==> config.mk <==
export PLATFORM = asap7
export DESIGN_NAME = snake_sched
export DESIGN_NICKNAME = d
export VERILOG_FILES = /design/src/rtl/snake_pkg.sv /design/src/rtl/snake_body_fifo.sv /design/src/rtl/snake_sched.sv
export SDC_FILE = /design/constraint.sdc
export NUM_CORES = 1
export LEC_CHECK = 0
export ABC_AREA = 0
export BUFFER_PORTS_ARGS = -buffer_cell BUFx2_ASAP7_75t_R
export CORE_MARGIN = 2.5
export CORE_UTILIZATION = 55
export CORNER = TC
export CTS_BUF_LIST = BUFx8_ASAP7_75t_R
export CTS_CLUSTER_DIAMETER = 15
export CTS_CLUSTER_SIZE = 10
export DETAILED_ROUTE_END_ITERATION = 7
export PLACE_DENSITY_LB_ADDON = 0.25
export SLEW_MARGIN = 15
export SYNTH_ARGS = -nofsm -noshare
export SYNTH_HDL_FRONTEND = slang
export SYNTH_HIERARCHICAL = 1
export SYNTH_MINIMUM_KEEP_SIZE = 0
export SYNTH_SLANG_ARGS = --single-unit
==> constraint.sdc <==
# times in ps, capacitances in fF
create_clock -name clk -period 625 [get_ports clk]
set_input_delay 31.25 -clock clk [delete_from_list [all_inputs] [get_ports clk]]
set_output_delay 31.25 -clock clk [all_outputs]
set_load 2 [all_outputs]
==> src/rtl/snake_pkg.sv <==
// snake_pkg: shared definitions for the snake game sequencer.
//   - tile codes stored in the tile-map RAM
//   - direction codes for dir_in
//   - sequencer state encoding
//   - default grid geometry and small helper functions
package snake_pkg;

  localparam int DEF_GRID_W = 30;
  localparam int DEF_GRID_H = 17;

  localparam logic [1:0] TILE_EMPTY = 2'd0;
  localparam logic [1:0] TILE_BODY  = 2'd1;
  localparam logic [1:0] TILE_FOOD  = 2'd2;

  localparam logic [1:0] DIR_UP    = 2'd0;
  localparam logic [1:0] DIR_RIGHT = 2'd1;
  localparam logic [1:0] DIR_DOWN  = 2'd2;
  localparam logic [1:0] DIR_LEFT  = 2'd3;

  typedef enum logic [3:0] {
    S_CLEAR,
    S_PLACE,
    S_FOOD_RD,
    S_FOOD_CHK,
    S_WAIT,
    S_CALC,
    S_CHECK,
    S_TAIL,
    S_HEAD,
    S_DEAD
  } state_t;

  function automatic logic [9:0] xy_to_addr(input logic [4:0] x, input logic [4:0] y,
                                            input int w);
    return 10'(int'(y) * w + int'(x));
  endfunction

  // Fibonacci LFSR, taps 16,14,13,11.
  function automatic logic [15:0] lfsr_next(input logic [15:0] l);
    return {l[14:0], l[15] ^ l[13] ^ l[12] ^ l[10]};
  endfunction

endpackage

==> src/rtl/snake_body_fifo.sv <==
// snake_body_fifo: ring buffer of tile addresses occupied by the snake body.
//   i_clk, i_rst_n      clock, asynchronous active-low reset
//   i_clr               synchronous empty (used while the map is being cleared)
//   i_push_head         append i_push_addr as the new head
//   i_pop_tail          drop the oldest entry (the tail)
//   o_head_addr         newest entry, combinational
//   o_tail_addr         oldest entry, combinational
//   o_len, o_full       occupancy
// A push while full is accepted only if a pop happens in the same cycle.
module snake_body_fifo #(
  parameter int MAX_LEN = 64,
  parameter int AW      = 10,
  localparam int PW     = $clog2(MAX_LEN),
  localparam int LW     = $clog2(MAX_LEN + 1)
) (
  input  logic          i_clk,
  input  logic          i_rst_n,
  input  logic          i_clr,
  input  logic          i_push_head,
  input  logic [AW-1:0] i_push_addr,
  input  logic          i_pop_tail,
  output logic [AW-1:0] o_head_addr,
  output logic [AW-1:0] o_tail_addr,
  output logic [LW-1:0] o_len,
  output logic          o_full
);

  logic [AW-1:0] r_mem [MAX_LEN];
  logic [PW-1:0] r_wr_ptr;
  logic [PW-1:0] r_rd_ptr;
  logic [LW-1:0] r_len;
  logic [PW-1:0] w_head_ptr;
  logic          w_do_pop;
  logic          w_do_push;

  function automatic logic [PW-1:0] ptr_inc(input logic [PW-1:0] p);
    return (p == PW'(MAX_LEN - 1)) ? '0 : p + 1'b1;
  endfunction

  assign w_head_ptr  = (r_wr_ptr == '0) ? PW'(MAX_LEN - 1) : r_wr_ptr - 1'b1;
  assign w_do_pop    = i_pop_tail && (r_len != '0);
  assign w_do_push   = i_push_head && (!o_full || w_do_pop);
  assign o_head_addr = r_mem[w_head_ptr];
  assign o_tail_addr = r_mem[r_rd_ptr];
  assign o_len       = r_len;
  assign o_full      = (r_len == LW'(MAX_LEN));

  always_ff @(posedge i_clk) begin
    if (w_do_push && !i_clr) r_mem[r_wr_ptr] <= i_push_addr;
  end

  always_ff @(posedge i_clk or negedge i_rst_n) begin
    if (!i_rst_n) begin
      r_wr_ptr <= '0;
      r_rd_ptr <= '0;
      r_len    <= '0;
    end else if (i_clr) begin
      r_wr_ptr <= '0;
      r_rd_ptr <= '0;
      r_len    <= '0;
    end else begin
      if (w_do_push) r_wr_ptr <= ptr_inc(r_wr_ptr);
      if (w_do_pop)  r_rd_ptr <= ptr_inc(r_rd_ptr);
      if (w_do_push && !w_do_pop)      r_len <= r_len + 1'b1;
      else if (w_do_pop && !w_do_push) r_len <= r_len - 1'b1;
    end
  end

endmodule

==> src/rtl/snake_sched.sv <==
// snake_sched: game-logic sequencer owning the write port of the tile-map RAM.
//   clk, rest_n            pixel clock, asynchronous active-low reset
//   frame_start            one-cycle pulse at start of vertical blanking
//   dir_in, dir_valid      requested direction; dir_valid in DEAD restarts
//   tm_addr/tm_we/tm_wdata tile-map port (registered)
//   tm_rdata               read data, valid one cycle after a read address
//   score, game_over, busy status (registered)
//   dbg_state, dbg_len     sequencer state and body length for observation
// Tile-map port protocol: a cycle with tm_we=1 is a write of tm_wdata at
// tm_addr and lasts exactly one cycle. A cycle with tm_we=0 presents tm_addr
// as a read; the RAM registers it on the next edge, so the sequencer spends one
// extra cycle in FOOD_CHK/CHECK before sampling tm_rdata.
module snake_sched
  import snake_pkg::*;
#(
  parameter int GRID_W      = DEF_GRID_W,
  parameter int GRID_H      = DEF_GRID_H,
  parameter int MAX_LEN     = 64,
  parameter int TICK_FRAMES = 8,
  parameter int START_X     = 15,
  parameter int START_Y     = 8,
  parameter int START_LEN   = 3
) (
  input  logic                           clk,
  input  logic                           rest_n,
  input  logic                           frame_start,
  input  logic [1:0]                     dir_in,
  input  logic                           dir_valid,
  output logic [9:0]                     tm_addr,
  output logic                           tm_we,
  output logic [1:0]                     tm_wdata,
  input  logic [1:0]                     tm_rdata,
  output logic [7:0]                     score,
  output logic                           game_over,
  output logic                           busy,
  output state_t                         dbg_state,
  output logic [$clog2(MAX_LEN+1)-1:0]   dbg_len
);

  localparam logic [9:0] LAST_ADDR  = 10'(GRID_W * GRID_H - 1);
  localparam logic [9:0] MAP_SIZE   = 10'(GRID_W * GRID_H);
  localparam logic [9:0] HEAD0      = xy_to_addr(5'(START_X), 5'(START_Y), GRID_W);
  localparam logic [9:0] TAIL0      = HEAD0 - 10'(START_LEN - 1);
  localparam logic [9:0] PLACE_LAST = 10'(START_LEN - 1);
  localparam logic [7:0] LAST_FRAME = 8'(TICK_FRAMES - 1);

  state_t      r_state;
  logic [9:0]  r_addr;
  logic        r_we;
  logic [1:0]  r_wdata;
  logic [7:0]  r_score;
  logic        r_over;
  logic        r_busy;
  logic [7:0]  r_frame_cnt;
  logic [1:0]  r_dir;
  logic [1:0]  r_pend;
  logic [15:0] r_lfsr;
  logic [9:0]  r_idx;
  logic        r_rd_wait;
  logic        r_food_hit;
  logic [9:0]  r_naddr;
  logic [4:0]  r_nx, r_ny;
  logic [4:0]  r_hx, r_hy;

  logic [9:0]  w_head_addr, w_tail_addr, w_push_addr, w_naddr;
  logic [$clog2(MAX_LEN+1)-1:0] w_len;
  logic        w_full, w_push, w_pop, w_clr, w_wall;
  logic [4:0]  w_nx, w_ny;

  // Tail-first push order while PLACE writes the body head-first.
  assign w_push      = (r_state == S_PLACE) || (r_state == S_HEAD);
  assign w_push_addr = (r_state == S_PLACE) ? TAIL0 + r_idx : r_naddr;
  assign w_pop       = (r_state == S_TAIL);
  assign w_clr       = (r_state == S_CLEAR);

  snake_body_fifo #(.MAX_LEN(MAX_LEN), .AW(10)) u_body (
    .i_clk       (clk),
    .i_rst_n     (rest_n),
    .i_clr       (w_clr),
    .i_push_head (w_push),
    .i_push_addr (w_push_addr),
    .i_pop_tail  (w_pop),
    .o_head_addr (w_head_addr),
    .o_tail_addr (w_tail_addr),
    .o_len       (w_len),
    .o_full      (w_full)
  );

  // Next head for the direction that CALC commits (the pending one).
  always_comb begin
    w_nx    = r_hx;
    w_ny    = r_hy;
    w_naddr = w_head_addr;
    w_wall  = 1'b0;
    case (r_pend)
      DIR_UP:    begin w_wall = (r_hy == 5'd0);           w_ny = r_hy - 5'd1; w_naddr = w_head_addr - 10'(GRID_W); end
      DIR_RIGHT: begin w_wall = (r_hx == 5'(GRID_W - 1)); w_nx = r_hx + 5'd1; w_naddr = w_head_addr + 10'd1;       end
      DIR_DOWN:  begin w_wall = (r_hy == 5'(GRID_H - 1)); w_ny = r_hy + 5'd1; w_naddr = w_head_addr + 10'(GRID_W); end
      default:   begin w_wall = (r_hx == 5'd0);           w_nx = r_hx - 5'd1; w_naddr = w_head_addr - 10'd1;       end
    endcase
  end

  always_ff @(posedge clk or negedge rest_n) begin
    if (!rest_n) r_lfsr <= 16'hACE1;
    else         r_lfsr <= lfsr_next(r_lfsr);
  end

  always_ff @(posedge clk or negedge rest_n) begin
    if (!rest_n) begin
      r_state     <= S_CLEAR;
      r_addr      <= '0;
      r_we        <= 1'b0;
      r_wdata     <= TILE_EMPTY;
      r_score     <= '0;
      r_over      <= 1'b0;
      r_busy      <= 1'b1;
      r_frame_cnt <= '0;
      r_dir       <= DIR_RIGHT;
      r_pend      <= DIR_RIGHT;
      r_idx       <= '0;
      r_rd_wait   <= 1'b0;
      r_food_hit  <= 1'b0;
      r_naddr     <= '0;
      r_nx        <= '0;
      r_ny        <= '0;
      r_hx        <= '0;
      r_hy        <= '0;
    end else begin
      r_we <= 1'b0;
      // Reversal onto the neck is ignored.
      if (dir_valid && ((dir_in ^ r_dir) != 2'd2)) r_pend <= dir_in;
      case (r_state)
        S_CLEAR: begin
          r_addr  <= r_idx;
          r_we    <= 1'b1;
          r_wdata <= TILE_EMPTY;
          if (r_idx == LAST_ADDR) begin
            r_idx   <= '0;
            r_state <= S_PLACE;
          end else r_idx <= r_idx + 10'd1;
        end
        S_PLACE: begin
          r_addr  <= HEAD0 - r_idx;
          r_we    <= 1'b1;
          r_wdata <= TILE_BODY;
          if (r_idx == PLACE_LAST) begin
            r_idx   <= '0;
            r_hx    <= 5'(START_X);
            r_hy    <= 5'(START_Y);
            r_state <= S_FOOD_RD;
          end else r_idx <= r_idx + 10'd1;
        end
        S_FOOD_RD: begin
          if (r_lfsr[9:0] < MAP_SIZE) begin
            r_addr  <= r_lfsr[9:0];
            r_state <= S_FOOD_CHK;
          end
        end
        S_FOOD_CHK: begin
          if (!r_rd_wait) r_rd_wait <= 1'b1;
          else begin
            r_rd_wait <= 1'b0;
            if (tm_rdata == TILE_EMPTY) begin
              r_we    <= 1'b1;
              r_wdata <= TILE_FOOD;
              r_busy  <= 1'b0;
              r_state <= S_WAIT;
            end else r_state <= S_FOOD_RD;
          end
        end
        S_WAIT: begin
          if (frame_start) begin
            if (r_frame_cnt == LAST_FRAME) begin
              r_frame_cnt <= '0;
              r_busy      <= 1'b1;
              r_state     <= S_CALC;
            end else r_frame_cnt <= r_frame_cnt + 8'd1;
          end
        end
        S_CALC: begin
          r_dir <= r_pend;
          if (w_wall) begin
            r_over  <= 1'b1;
            r_busy  <= 1'b0;
            r_state <= S_DEAD;
          end else begin
            r_naddr <= w_naddr;
            r_nx    <= w_nx;
            r_ny    <= w_ny;
            r_addr  <= w_naddr;
            r_state <= S_CHECK;
          end
        end
        S_CHECK: begin
          if (!r_rd_wait) r_rd_wait <= 1'b1;
          else begin
            r_rd_wait  <= 1'b0;
            r_food_hit <= (tm_rdata == TILE_FOOD);
            if (tm_rdata == TILE_FOOD && !w_full) r_state <= S_HEAD;
            else if (tm_rdata == TILE_BODY && r_naddr != w_tail_addr) begin
              r_over  <= 1'b1;
              r_busy  <= 1'b0;
              r_state <= S_DEAD;
            end else r_state <= S_TAIL;
          end
        end
        S_TAIL: begin
          // Moving into the vacating tail cell: skip the erase, HEAD rewrites it.
          if (r_naddr != w_tail_addr) begin
            r_addr  <= w_tail_addr;
            r_we    <= 1'b1;
            r_wdata <= TILE_EMPTY;
          end
          r_state <= S_HEAD;
        end
        S_HEAD: begin
          r_addr  <= r_naddr;
          r_we    <= 1'b1;
          r_wdata <= TILE_BODY;
          r_hx    <= r_nx;
          r_hy    <= r_ny;
          if (r_food_hit) begin
            if (r_score != 8'hFF) r_score <= r_score + 8'd1;
            r_state <= S_FOOD_RD;
          end else begin
            r_busy  <= 1'b0;
            r_state <= S_WAIT;
          end
        end
        S_DEAD: begin
          if (dir_valid) begin
            r_score     <= '0;
            r_over      <= 1'b0;
            r_busy      <= 1'b1;
            r_dir       <= DIR_RIGHT;
            r_pend      <= DIR_RIGHT;
            r_idx       <= '0;
            r_frame_cnt <= '0;
            r_state     <= S_CLEAR;
          end
        end
        default: r_state <= S_CLEAR;
      endcase
    end
  end

  assign tm_addr   = r_addr;
  assign tm_we     = r_we;
  assign tm_wdata  = r_wdata;
  assign score     = r_score;
  assign game_over = r_over;
  assign busy      = r_busy;
  assign dbg_state = r_state;
  assign dbg_len   = w_len;

endmodule

==> impl_metrics.env, run 1 <==
export IMPL_setup_viol=22
export IMPL_syn_cell_area_sq_um=682
export IMPL_via_per_inst=8.80
export IMPL_worst_slew_pin_transition_ps=249
export IMPL_cp_max_fo=74
export IMPL_status="finished with violations"
export IMPL_rrSetupSlack_ps=-48
export IMPL_cts_sink_count=756
export IMPL_yosys_area_share_simple_pct=27.4
export IMPL_synth_cell_types=56
export IMPL_clock_path_buffers=3
export IMPL_grt_pass1_vias=43984
export IMPL_drive_gt1_share_pct=32.6
export IMPL_port_buffer_count=41
export IMPL_core_area_sq_um=1220
export IMPL_gp_congestion=0.612
export IMPL_synth_fa_ha_area_share_pct=0.169
export IMPL_hold_violations=0
export IMPL_grt_max_degree=115
export IMPL_top_level_ports=42
export IMPL_wl_per_cell_um=3.01
export IMPL_drt_first_iter_violations=1481
export IMPL_critPathKind="flip-flop to flip-flop"
export IMPL_vias=52891
export IMPL_dr_pass1_iters=5
export IMPL_start_util_pct=55.7
export IMPL_fmax_mhz=1490
export IMPL_utilization_pct=57.3
export IMPL_yosys_area_top_type="DFFHQNx1"
export IMPL_syn_area_per_cell_sq_um=0.119
export IMPL_yosysWarnings=33
export IMPL_htreeDepth=3
export IMPL_grt_setup_unrepaired="true"
export IMPL_async_flop_share_pct=15.3
export IMPL_dpl_worst_slack_ps=14.6
export IMPL_dp_hpwl_mm=11.8
export IMPL_period_share_pct=108
export IMPL_violations="negative setup slack"
export IMPL_clkLatencyLatePin_ps=102
export IMPL_clkSlewWorstSetupHoldPaths_ps=18
export IMPL_fillers=6507
export IMPL_numCtsBuffers=85
export IMPL_rows=129
export IMPL_die_w_um=40.2
export IMPL_drc=0
export IMPL_synth_ff_type="DFFHQNx1"
export IMPL_arrival_ps=752
export IMPL_nets=5673
export IMPL_finalWorstSetupSlack_ps=-47.6
export IMPL_grt_pass1_wl_mm=26.2
export IMPL_period_minus_slack_ps=673
export IMPL_ys_seq_area_share_pct=33.8
export IMPL_min_path_type="primary input to asynchronous set/reset pin"
export IMPL_cpPeakStageDelay_ps=94
export IMPL_track_usage_pct=12.8
export IMPL_grt_overflow=0
export IMPL_leakage_nw=786
export IMPL_fp_dieH_um=40.2
export IMPL_final_antenna_net_count=0
export IMPL_fin_skew_ps=9.86
export IMPL_synth_area_leaders="DFFHQNx1 27%, NAND2x1 15%, OA211x2 11%, OA21x2 8.3%, DFFASRHQNx1 6.4%"
export IMPL_relSlewSlack_pct=22.3
export IMPL_cp_start_kind="flip-flop"
export IMPL_synth_top_area_share_pct=27.3
export IMPL_cap_violations=0
export IMPL_report_final_slew_viol_count=0
export IMPL_syn_to_final_growth_pct=2.76
export IMPL_yosys_top_cells_count="1185 x NAND2x1, 653 x OA211x2, 640 x DFFHQNx1, 557 x OA21x2, 548 x INVx1"
export IMPL_critPathSlowestCell="OA211x2"
export IMPL_synth_xor_area_share_pct=1.61
export IMPL_tritoncts="done"
export IMPL_synth_compound_area_share_pct=27.4
export IMPL_synth_comb_area_leader="simple AND/OR/NAND/NOR gates"
export IMPL_worstPathRequired_ps=704
export IMPL_synth_seq_cells=756
export IMPL_die_area_sq_um=1620
export IMPL_drt_wl_total_mm=18.1
export IMPL_power_density_nw_per_um2=3430
export IMPL_syn_inst=5729
export IMPL_ctsRootBufferMaster="BUFx8"
export IMPL_diodes=0
export IMPL_end_kind="flip-flop"
export IMPL_synth_most_common_cell="NAND2x1"
export IMPL_ir_drop_mv=1.40
export IMPL_critical_path_cell_chain="BUFx6f -> BUFx24 -> OA211x2 -> OR3x1 -> OA211x2 -> OR3x1 -> AO211x2 -> XOR2x2 -> AND5x1 -> NAND3x1 -> OAI21x1 -> OR3x2 -> OA31x2"
[timing repair]
item                       in CTS  in global routing
gates resized for setup         0                 11
hold buffers                   20                  0
hold endpoints to repair       54                  0
setup buffers                   0                 19
setup endpoints to repair       0                 15
[cell usage in the layout, fill, tap and decap left out, drive strengths merged, types with 81 or more instances in the layout]
cell	instances
AND2	81
AND3	252
AO21	332
BUF	352
DFFASRHQN	116
DFFHQN	640
INV	580
NAND2	1187
OA21	557
OA211	653
OR3	344
TIEHI	116
[through the flow]
step           TNS, ps  total power (W)  hold WS, ps  instance area [sq um]  instances
2_1_floorplan        0          0.00143         4.58                    687       5843
3_3_place_gp         0          0.00144         47.2                    680       5854
3_5_place_dp         0          0.00144         47.5                    680       5854
4_1_cts              0          0.00240       0.0320                    698       5987
5_1_grt          -11.7          0.00245         4.99                    701       6009
6_report          -691          0.00241         11.7                    701       6009
[flip-flops by register name, summed over array words and instances, names as in the netlist, 2 cells and up]
name             count
score                8
u_body/r_wr_ptr      6
tm_wdata             2
u_body/o_len         7
r_nx                 5
dbg_state            4
r_dir                2
r_lfsr              16
r_pend               2
r_idx               10
u_body/r_mem       640
r_hy                 5
r_naddr             10
r_hx                 5
u_body/r_rd_ptr      6
tm_addr             10
r_frame_cnt          8
r_ny                 5
[cells by family after synthesis]
kind of cell / Yosys count
AO/OA/AOI/OAI: 1710
other: 2
flip-flops: 756
AND/OR/NAND/NOR: 2098
XOR/XNOR: 68
adder cells (fa/ha/maj): 6
buffers and inverters: 1089
[where the power goes]
group | switching (W) | internal, W
clock network | 0.000507 | 0.000495
logic | 0.0000331 | 0.0000233
registers | 0.000000957 | 0.00135
total | 0.000541 | 0.00186
[worst paths after layout]
kind | cells past startpoint | startpoint | to
max in group asynchronous | 6 | rest_n | r_lfsr[5]$_DFF_PN1_
max reg2reg | 13 | u_body/r_rd_ptr[1]$_DFFE_PN0P_ | tm_addr[6]$_DFFE_PN0P_
min in group clk | 6 | tm_rdata[1] | r_food_hit$_DFFE_PN0P_
min reg2reg | 1 | r_lfsr[11]$_DFF_PN1_ | r_lfsr[12]$_DFF_PN0_
min | 6 | rest_n | r_lfsr[9]$_DFF_PN0_
max | 13 | u_body/r_rd_ptr[1]$_DFFE_PN0P_ | tm_addr[6]$_DFFE_PN0P_
[layer usage]
layer | wire (um) | vias up | share of wire [%] | GRT usage (%)
M1 | - | 19204 | - | -
M2 | 6290 | 29132 | 35 | 30.2
M5 | 399 | 8 | 2.2 | 2.26
M7 | 6 | - | 0.033 | 0.0410
M6 | 13 | 2 | 0.072 | 0
M3 | 8680 | 4261 | 48 | 26.0
M4 | 2690 | 284 | 15 | 3.76
[worst max-delay path: cells and delay by family (launching register included)]
family,cells,cell delay (ps)
XOR/XNOR,1,35
buffers and inverters,2,60
flip-flops,1,72
AND/OR/NAND/NOR,5,176
AO/OA/AOI/OAI,5,225
[area by class of cell]
cell class	count	area, sq um	share of cell area, %
Tap cell	323	9.42	1.34
Clock buffer	90	15.7	2.25
Tie cell	116	5.07	0.723
Multi-Input combinational cell	3882	387	55.2
Sequential cell	756	231	32.9
Timing Repair Buffer	262	27.8	3.97
Inverter	557	24.6	3.51
Clock inverter	23	1.15	0.164
(Power assumes the default switching activity.)
==> inputs of run 2 (changes only) <==
--- a/config.mk
+++ b/config.mk
@@ -8,7 +8,7 @@
 export ABC_AREA = 0
 export BUFFER_PORTS_ARGS = -buffer_cell BUFx2_ASAP7_75t_R
 export CORE_MARGIN = 2.5
-export CORE_UTILIZATION = 55
+export CORE_UTILIZATION = 60
 export CORNER = TC
 export CTS_BUF_LIST = BUFx8_ASAP7_75t_R
 export CTS_CLUSTER_DIAMETER = 15
==> impl_metrics.env, run 2 (synthesis gave the netlist of run 1 again) <==
export IMPL_htreeDepth=3
export IMPL_drc=0
export IMPL_cp_depth=16
export IMPL_reg2regPathDepth=16
export IMPL_numCtsBuffers=85
export IMPL_register_area_sq_um=231
export IMPL_setup_viol=2
export IMPL_cp_num_buf_inv=4
export IMPL_cts_sink_count=756
export IMPL_drt_first_iter_violations=1368
export IMPL_period_share_pct=101
export IMPL_gp_congestion=0.623
export IMPL_dr_pass1_iters=6
export IMPL_finalWorstSetupSlack_ps=-9.36
export IMPL_grt_overflow=0
export IMPL_syn_to_final_growth_pct=2.68
export IMPL_die_area_sq_um=1500
export IMPL_grt_pass1_vias=44606
export IMPL_relSlewSlack_pct=17.9
export IMPL_vias=53045
export IMPL_clock_path_buffers=3
export IMPL_drt_wl_total_mm=17.9
export IMPL_dp_hpwl_mm=11.9
export IMPL_ctsRootBufferMaster="BUFx8"
export IMPL_final_cells=6001
export IMPL_via_per_inst=8.84
export IMPL_min_path_type="primary input to asynchronous set/reset pin"
export IMPL_total_power_w=0.00238
export IMPL_hold_violations=0
export IMPL_top_register="u_body/r_mem"
export IMPL_worst_slew_pin_transition_ps=263
export IMPL_report_final_slew_viol_count=0
export IMPL_violations="negative setup slack"
export IMPL_cp_top_family="compound AO/OA/AOI/OAI gates"
export IMPL_end_kind="flip-flop"
export IMPL_drive_gt1_share_pct=32.6
export IMPL_top_level_ports=42
export IMPL_wl_per_cell_um=2.98
export IMPL_fp_dieH_um=38.7
export IMPL_track_usage_pct=13.8
export IMPL_fin_hold_ws_ps=16.7
export IMPL_fmax_mhz=1580
export IMPL_p_seq_share_pct=56.6
export IMPL_dpl_worst_slack_ps=13.1
export IMPL_tritoncts="done"
export IMPL_pwr_share_comb_pct=2.4
export IMPL_core_area_sq_um=1130
export IMPL_power_internal_w=0.00185
export IMPL_placedCellCount=5862
export IMPL_swShare_pct=22.3
export IMPL_port_buffer_count=41
export IMPL_rows=124
export IMPL_cap_violations=0
export IMPL_critPathSlowestCell="DFFASRHQNx1"
export IMPL_diodes=0
export IMPL_p_sw_w=0.000532
export IMPL_arrival_ps=724
export IMPL_grt_pass1_wl_mm=26.0
export IMPL_largest_reg_flops=640
export IMPL_fin_skew_ps=8.27
export IMPL_power_density_nw_per_um2=3400
export IMPL_critical_path_cell_chain="BUFx6f -> BUFx24 -> BUFx4 -> NAND2x1 -> OA211x2 -> OR3x1 -> AO21x1 -> AND5x1 -> AO21x1 -> FAx1 -> INVx1 -> AND3x1 -> AO22x1 -> OA211x2 -> OR4x1 -> OA211x2"
export IMPL_multi_input_area_sq_um=387
export IMPL_grt_max_degree=103
export IMPL_die_w_um=38.7
export IMPL_start_util_pct=60.6
export IMPL_period_minus_slack_ps=634
export IMPL_reg_top3="u_body/r_mem x640, r_lfsr x16"
export IMPL_clkSlewWorstSetupHoldPaths_ps=17
export IMPL_fillers=6035
export IMPL_critPathKind="flip-flop to flip-flop"
export IMPL_cpMostUsedCell="OA211x2"
export IMPL_leakage_nw=786
export IMPL_nets=5679
export IMPL_cp_start_kind="flip-flop"
export IMPL_status="finished with violations"
export IMPL_final_cell_mix="1185 x NAND2x1, 653 x OA211x2, 640 x DFFHQNx1, 566 x INVx1, 557 x OA21x2"
export IMPL_ir_drop_mv=1.72
export IMPL_p_clk_share_pct=41.0
export IMPL_clkLatencyLatePin_ps=98
export IMPL_cpPeakStageDelay_ps=67
export IMPL_final_antenna_net_count=0
export IMPL_cp_max_fo=65
export IMPL_layout_commonest_cell="NAND2x1"
export IMPL_worstPathRequired_ps=714
-- run 2: cell types whose count changed in the layout (fill, tap and decap cells not counted), sizes merged --
cell and change:
BUF +3, INV +1
-- run 2: routing by layer --
layer	share of wire (%)	wire [um]	vias up	global-route usage (%)
M1	-	-	19215	-
M2	33	5920	28872	31.8
M3	48	8600	4524	28.0
M4	16	2860	424	4.24
M5	2.9	528	10	2.87
M6	0.045	8	0	0.0658
M7	0	0	-	0
-- run 2: layout make-up --
cell class | instances | area share (%)
Multi-Input combinational cell | 3882 | 55.2
Tap cell | 311 | 1.29
Sequential cell | 756 | 32.9
Tie cell | 116 | 0.724
Inverter | 557 | 3.51
Clock buffer | 87 | 2.17
Timing Repair Buffer | 268 | 4.05
Clock inverter | 24 | 0.158
-- run 2: repair_timing --
item,CTS,global route
endpoints found under the setup margin,0,13
hold endpoints to repair,110,0
setup buffers,0,8
hold buffers,18,0
resized for setup,0,17
-- run 2: metrics by stage --
step	TNS (ps)	util, %	area, sq um
2_1_floorplan	0	-	687
3_3_place_gp	0	60.5	681
3_5_place_dp	0	60.5	681
4_1_cts	0	62.1	699
5_1_grt	-59.3	62.2	701
6_report	-13.4	62.2	701
-- run 2: power groups by stage --
stage	combinational (W)	sequential [W]	clock, W
2_1_floorplan	0.0000444	0.00139	0
3_3_place_gp	0.0000533	0.00139	0
3_5_place_dp	0.0000536	0.00139	0
4_1_cts	0.0000557	0.00135	0.000976
5_1_grt	0.0000586	0.00135	0.00102
6_report	0.0000562	0.00135	0.000976
-- run 2: final timing paths --
path                                                 from                      to  slack (ps)
max in group asynchronous                          rest_n    r_lfsr[15]$_DFF_PN1_         408
setup reg to reg           u_body/r_wr_ptr[1]$_DFFE_PN0P_  r_naddr[9]$_DFFE_PN0P_          -9
min in group clk                              tm_rdata[1]        busy$_DFFE_PN1P_          18
hold reg to reg                      r_lfsr[11]$_DFF_PN1_    r_lfsr[12]$_DFF_PN0_          47
hold / removal                                     rest_n    r_idx[8]$_DFFE_PN0P_          17
setup / recovery           u_body/r_wr_ptr[1]$_DFFE_PN0P_  r_naddr[9]$_DFFE_PN0P_          -9
-- run 2: tightest hold or removal path, delay by kind of cell --
kind | cells | cell delay, ps
buffers and inverters | 6 | 115
==> inputs of run 3 (changes only) <==
--- a/config.mk
+++ b/config.mk
@@ -8,9 +8,9 @@
 export ABC_AREA = 0
 export BUFFER_PORTS_ARGS = -buffer_cell BUFx2_ASAP7_75t_R
 export CORE_MARGIN = 2.5
-export CORE_UTILIZATION = 60
+export CORE_UTILIZATION = 32
 export CORNER = TC
-export CTS_BUF_LIST = BUFx8_ASAP7_75t_R
+export CTS_BUF_LIST = BUFx4_ASAP7_75t_R
 export CTS_CLUSTER_DIAMETER = 15
 export CTS_CLUSTER_SIZE = 10
 export DETAILED_ROUTE_END_ITERATION = 7
==> impl_metrics.env, run 3 (synthesis gave the netlist of run 1 again) <==
export IMPL_status="finished clean"
export IMPL_cp_start_kind="flip-flop"
export IMPL_dpl_cell_area_sq_um=688
export IMPL_setup_viol=0
export IMPL_hold_violations=0
export IMPL_ctsRootBufferMaster="BUFx4"
export IMPL_reg_top3="u_body/r_mem x640, r_lfsr x16"
export IMPL_rows=170
export IMPL_top_register="u_body/r_mem"
export IMPL_tritoncts="done"
export IMPL_period_share_pct=99.6
export IMPL_m3_usage_pct=17.7
export IMPL_layout_commonest_cell="NAND2x1"
export IMPL_final_cell_mix="1185 x NAND2x1, 653 x OA211x2, 640 x DFFHQNx1, 557 x OA21x2, 543 x INVx1"
export IMPL_cap_violations=0
export IMPL_design_area_sq_um=703
export IMPL_drc=0
export IMPL_die_w_um=51.2
export IMPL_fin_skew_ps=13.3
export IMPL_clkSlewWorstSetupHoldPaths_ps=27
export IMPL_drt_first_iter_violations=1346
export IMPL_fillers=10032
export IMPL_die_area_sq_um=2620
export IMPL_wl_per_cell_um=3.30
export IMPL_start_util_pct=32.2
export IMPL_vias=53028
export IMPL_relSlewSlack_pct=16.6
export IMPL_numCtsBuffers=85
export IMPL_arrival_ps=728
export IMPL_worst_slew_pin_transition_ps=267
export IMPL_core_area_sq_um=2120
export IMPL_clkLatencyLatePin_ps=128
export IMPL_htreeDepth=3
export IMPL_end_kind="flip-flop"
export IMPL_gp_congestion=0.597
export IMPL_drt_wl_total_mm=20.3
export IMPL_critPathKind="flip-flop to flip-flop"
export IMPL_track_usage_pct=8.90
export IMPL_grt_overflow=0
export IMPL_drive_gt1_share_pct=33.5
export IMPL_grt_max_degree=104
export IMPL_top_level_ports=42
export IMPL_use_m4_pct=2.17
export IMPL_m2_usage_pct=21.8
export IMPL_clock_path_buffers=3
export IMPL_via_per_inst=8.62
export IMPL_fin_hold_ws_ps=25.0
export IMPL_utilization_pct=33.2
export IMPL_cts_sink_count=756
export IMPL_period_minus_slack_ps=623
export IMPL_final_antenna_net_count=0
export IMPL_min_path_type="primary input to flip-flop"
export IMPL_fmax_mhz=1610
export IMPL_largest_reg_flops=640
export IMPL_dp_hpwl_mm=13.6
export IMPL_cp_max_fo=66
export IMPL_dr_pass1_iters=4
export IMPL_nets=5716
export IMPL_leakage_nw=785
export IMPL_diodes=0
export IMPL_fp_dieH_um=51.2
export IMPL_grt_pass1_wl_mm=28.6
export IMPL_grt_busiest_layer="M2"
export IMPL_report_final_slew_viol_count=0
export IMPL_power_density_nw_per_um2=3130
export IMPL_worstPathRequired_ps=730
export IMPL_port_buffer_count=41
export IMPL_grt_pass1_vias=43912
export IMPL_ir_drop_mv=1.25
export IMPL_syn_to_final_growth_pct=2.99
## run 3: cell types whose count changed in the layout (fill, tap and decap cells not counted), sizes merged
cell and delta:
INV -20, BUF +59
## run 3: metal layers
metal	routed length [um]	part of all wire [%]
M2	8320	41
M3	9640	47
M4	1960	9.6
M5	379	1.9
M6	3	0.015
M7	0	0
## run 3: worst max-delay path, cell delays in order, from the launching register on
cell	delay (ps)
DFFASRHQNx1	74
BUFx6f	36
BUFx10	40
OA211x2	65
OR3x1	33
AO21x1	30
AND3x1	21
AO22x1	43
BUFx3	36
OR4x1	38
OA22x2	28
OAI22x1	21
AO32x1	31
OR3x1	19
OA31x2	26
## run 3: repair_timing
action                                  CTS  global route
hold buffers                             41             0
endpoints found under the setup margin    0            10
setup buffers                             0             4
hold endpoints to repair                 89             0
## run 3: worst paths after layout
check / from / end / slack [ps] / cells past startpoint
setup / recovery: u_body/r_wr_ptr[1]$_DFFE_PN0P_ / tm_addr[7]$_DFFE_PN0P_ / 2 / 14
hold reg to reg: r_lfsr[11]$_DFF_PN1_ / r_lfsr[12]$_DFF_PN0_ / 39 / 1
min in group asynchronous: rest_n / r_lfsr[7]$_DFF_PN1_ / 30 / 9
setup reg to reg: u_body/r_wr_ptr[1]$_DFFE_PN0P_ / tm_addr[7]$_DFFE_PN0P_ / 2 / 14
max in group asynchronous: rest_n / tm_addr[5]$_DFFE_PN0P_ / 499 / 10
hold / removal: dir_in[0] / r_pend[0]$_DFF_PN1_ / 25 / 9
## run 3: power breakdown
group          switching [W]  internal (W)
registers         0.00000246       0.00133
clock network       0.000492      0.000313
logic              0.0000321     0.0000250
## run 3: stage by stage
| stage | TNS, ps | setup slack, ps | power, W | cells |
|---|---|---|---|---|
| after floorplan | 0 | 69.8 | 0.00143 | 5843 |
| after global routing | -2.10 | -1.56 | 0.00226 | 6155 |
| after global placement | 0 | 14.7 | 0.00144 | 5997 |
| final | 0 | 2.20 | 0.00220 | 6155 |
| after CTS | 0 | 3.12 | 0.00221 | 6151 |
| after detailed placement | 0 | 14.2 | 0.00144 | 5997 |
## run 3: area by class of cell
cell class                      instances  area, sq um  share of cell area (%)
Tie cell                              116         5.07                   0.722
Sequential cell                       756          231                    32.8
Multi-Input combinational cell       3882          387                    55.0
Clock inverter                          4        0.277                  0.0394
Clock buffer                          109         11.1                    1.58
Inverter                              557         24.6                    3.51
Timing Repair Buffer                  305         32.0                    4.56
Tap cell                              426         12.4                    1.77
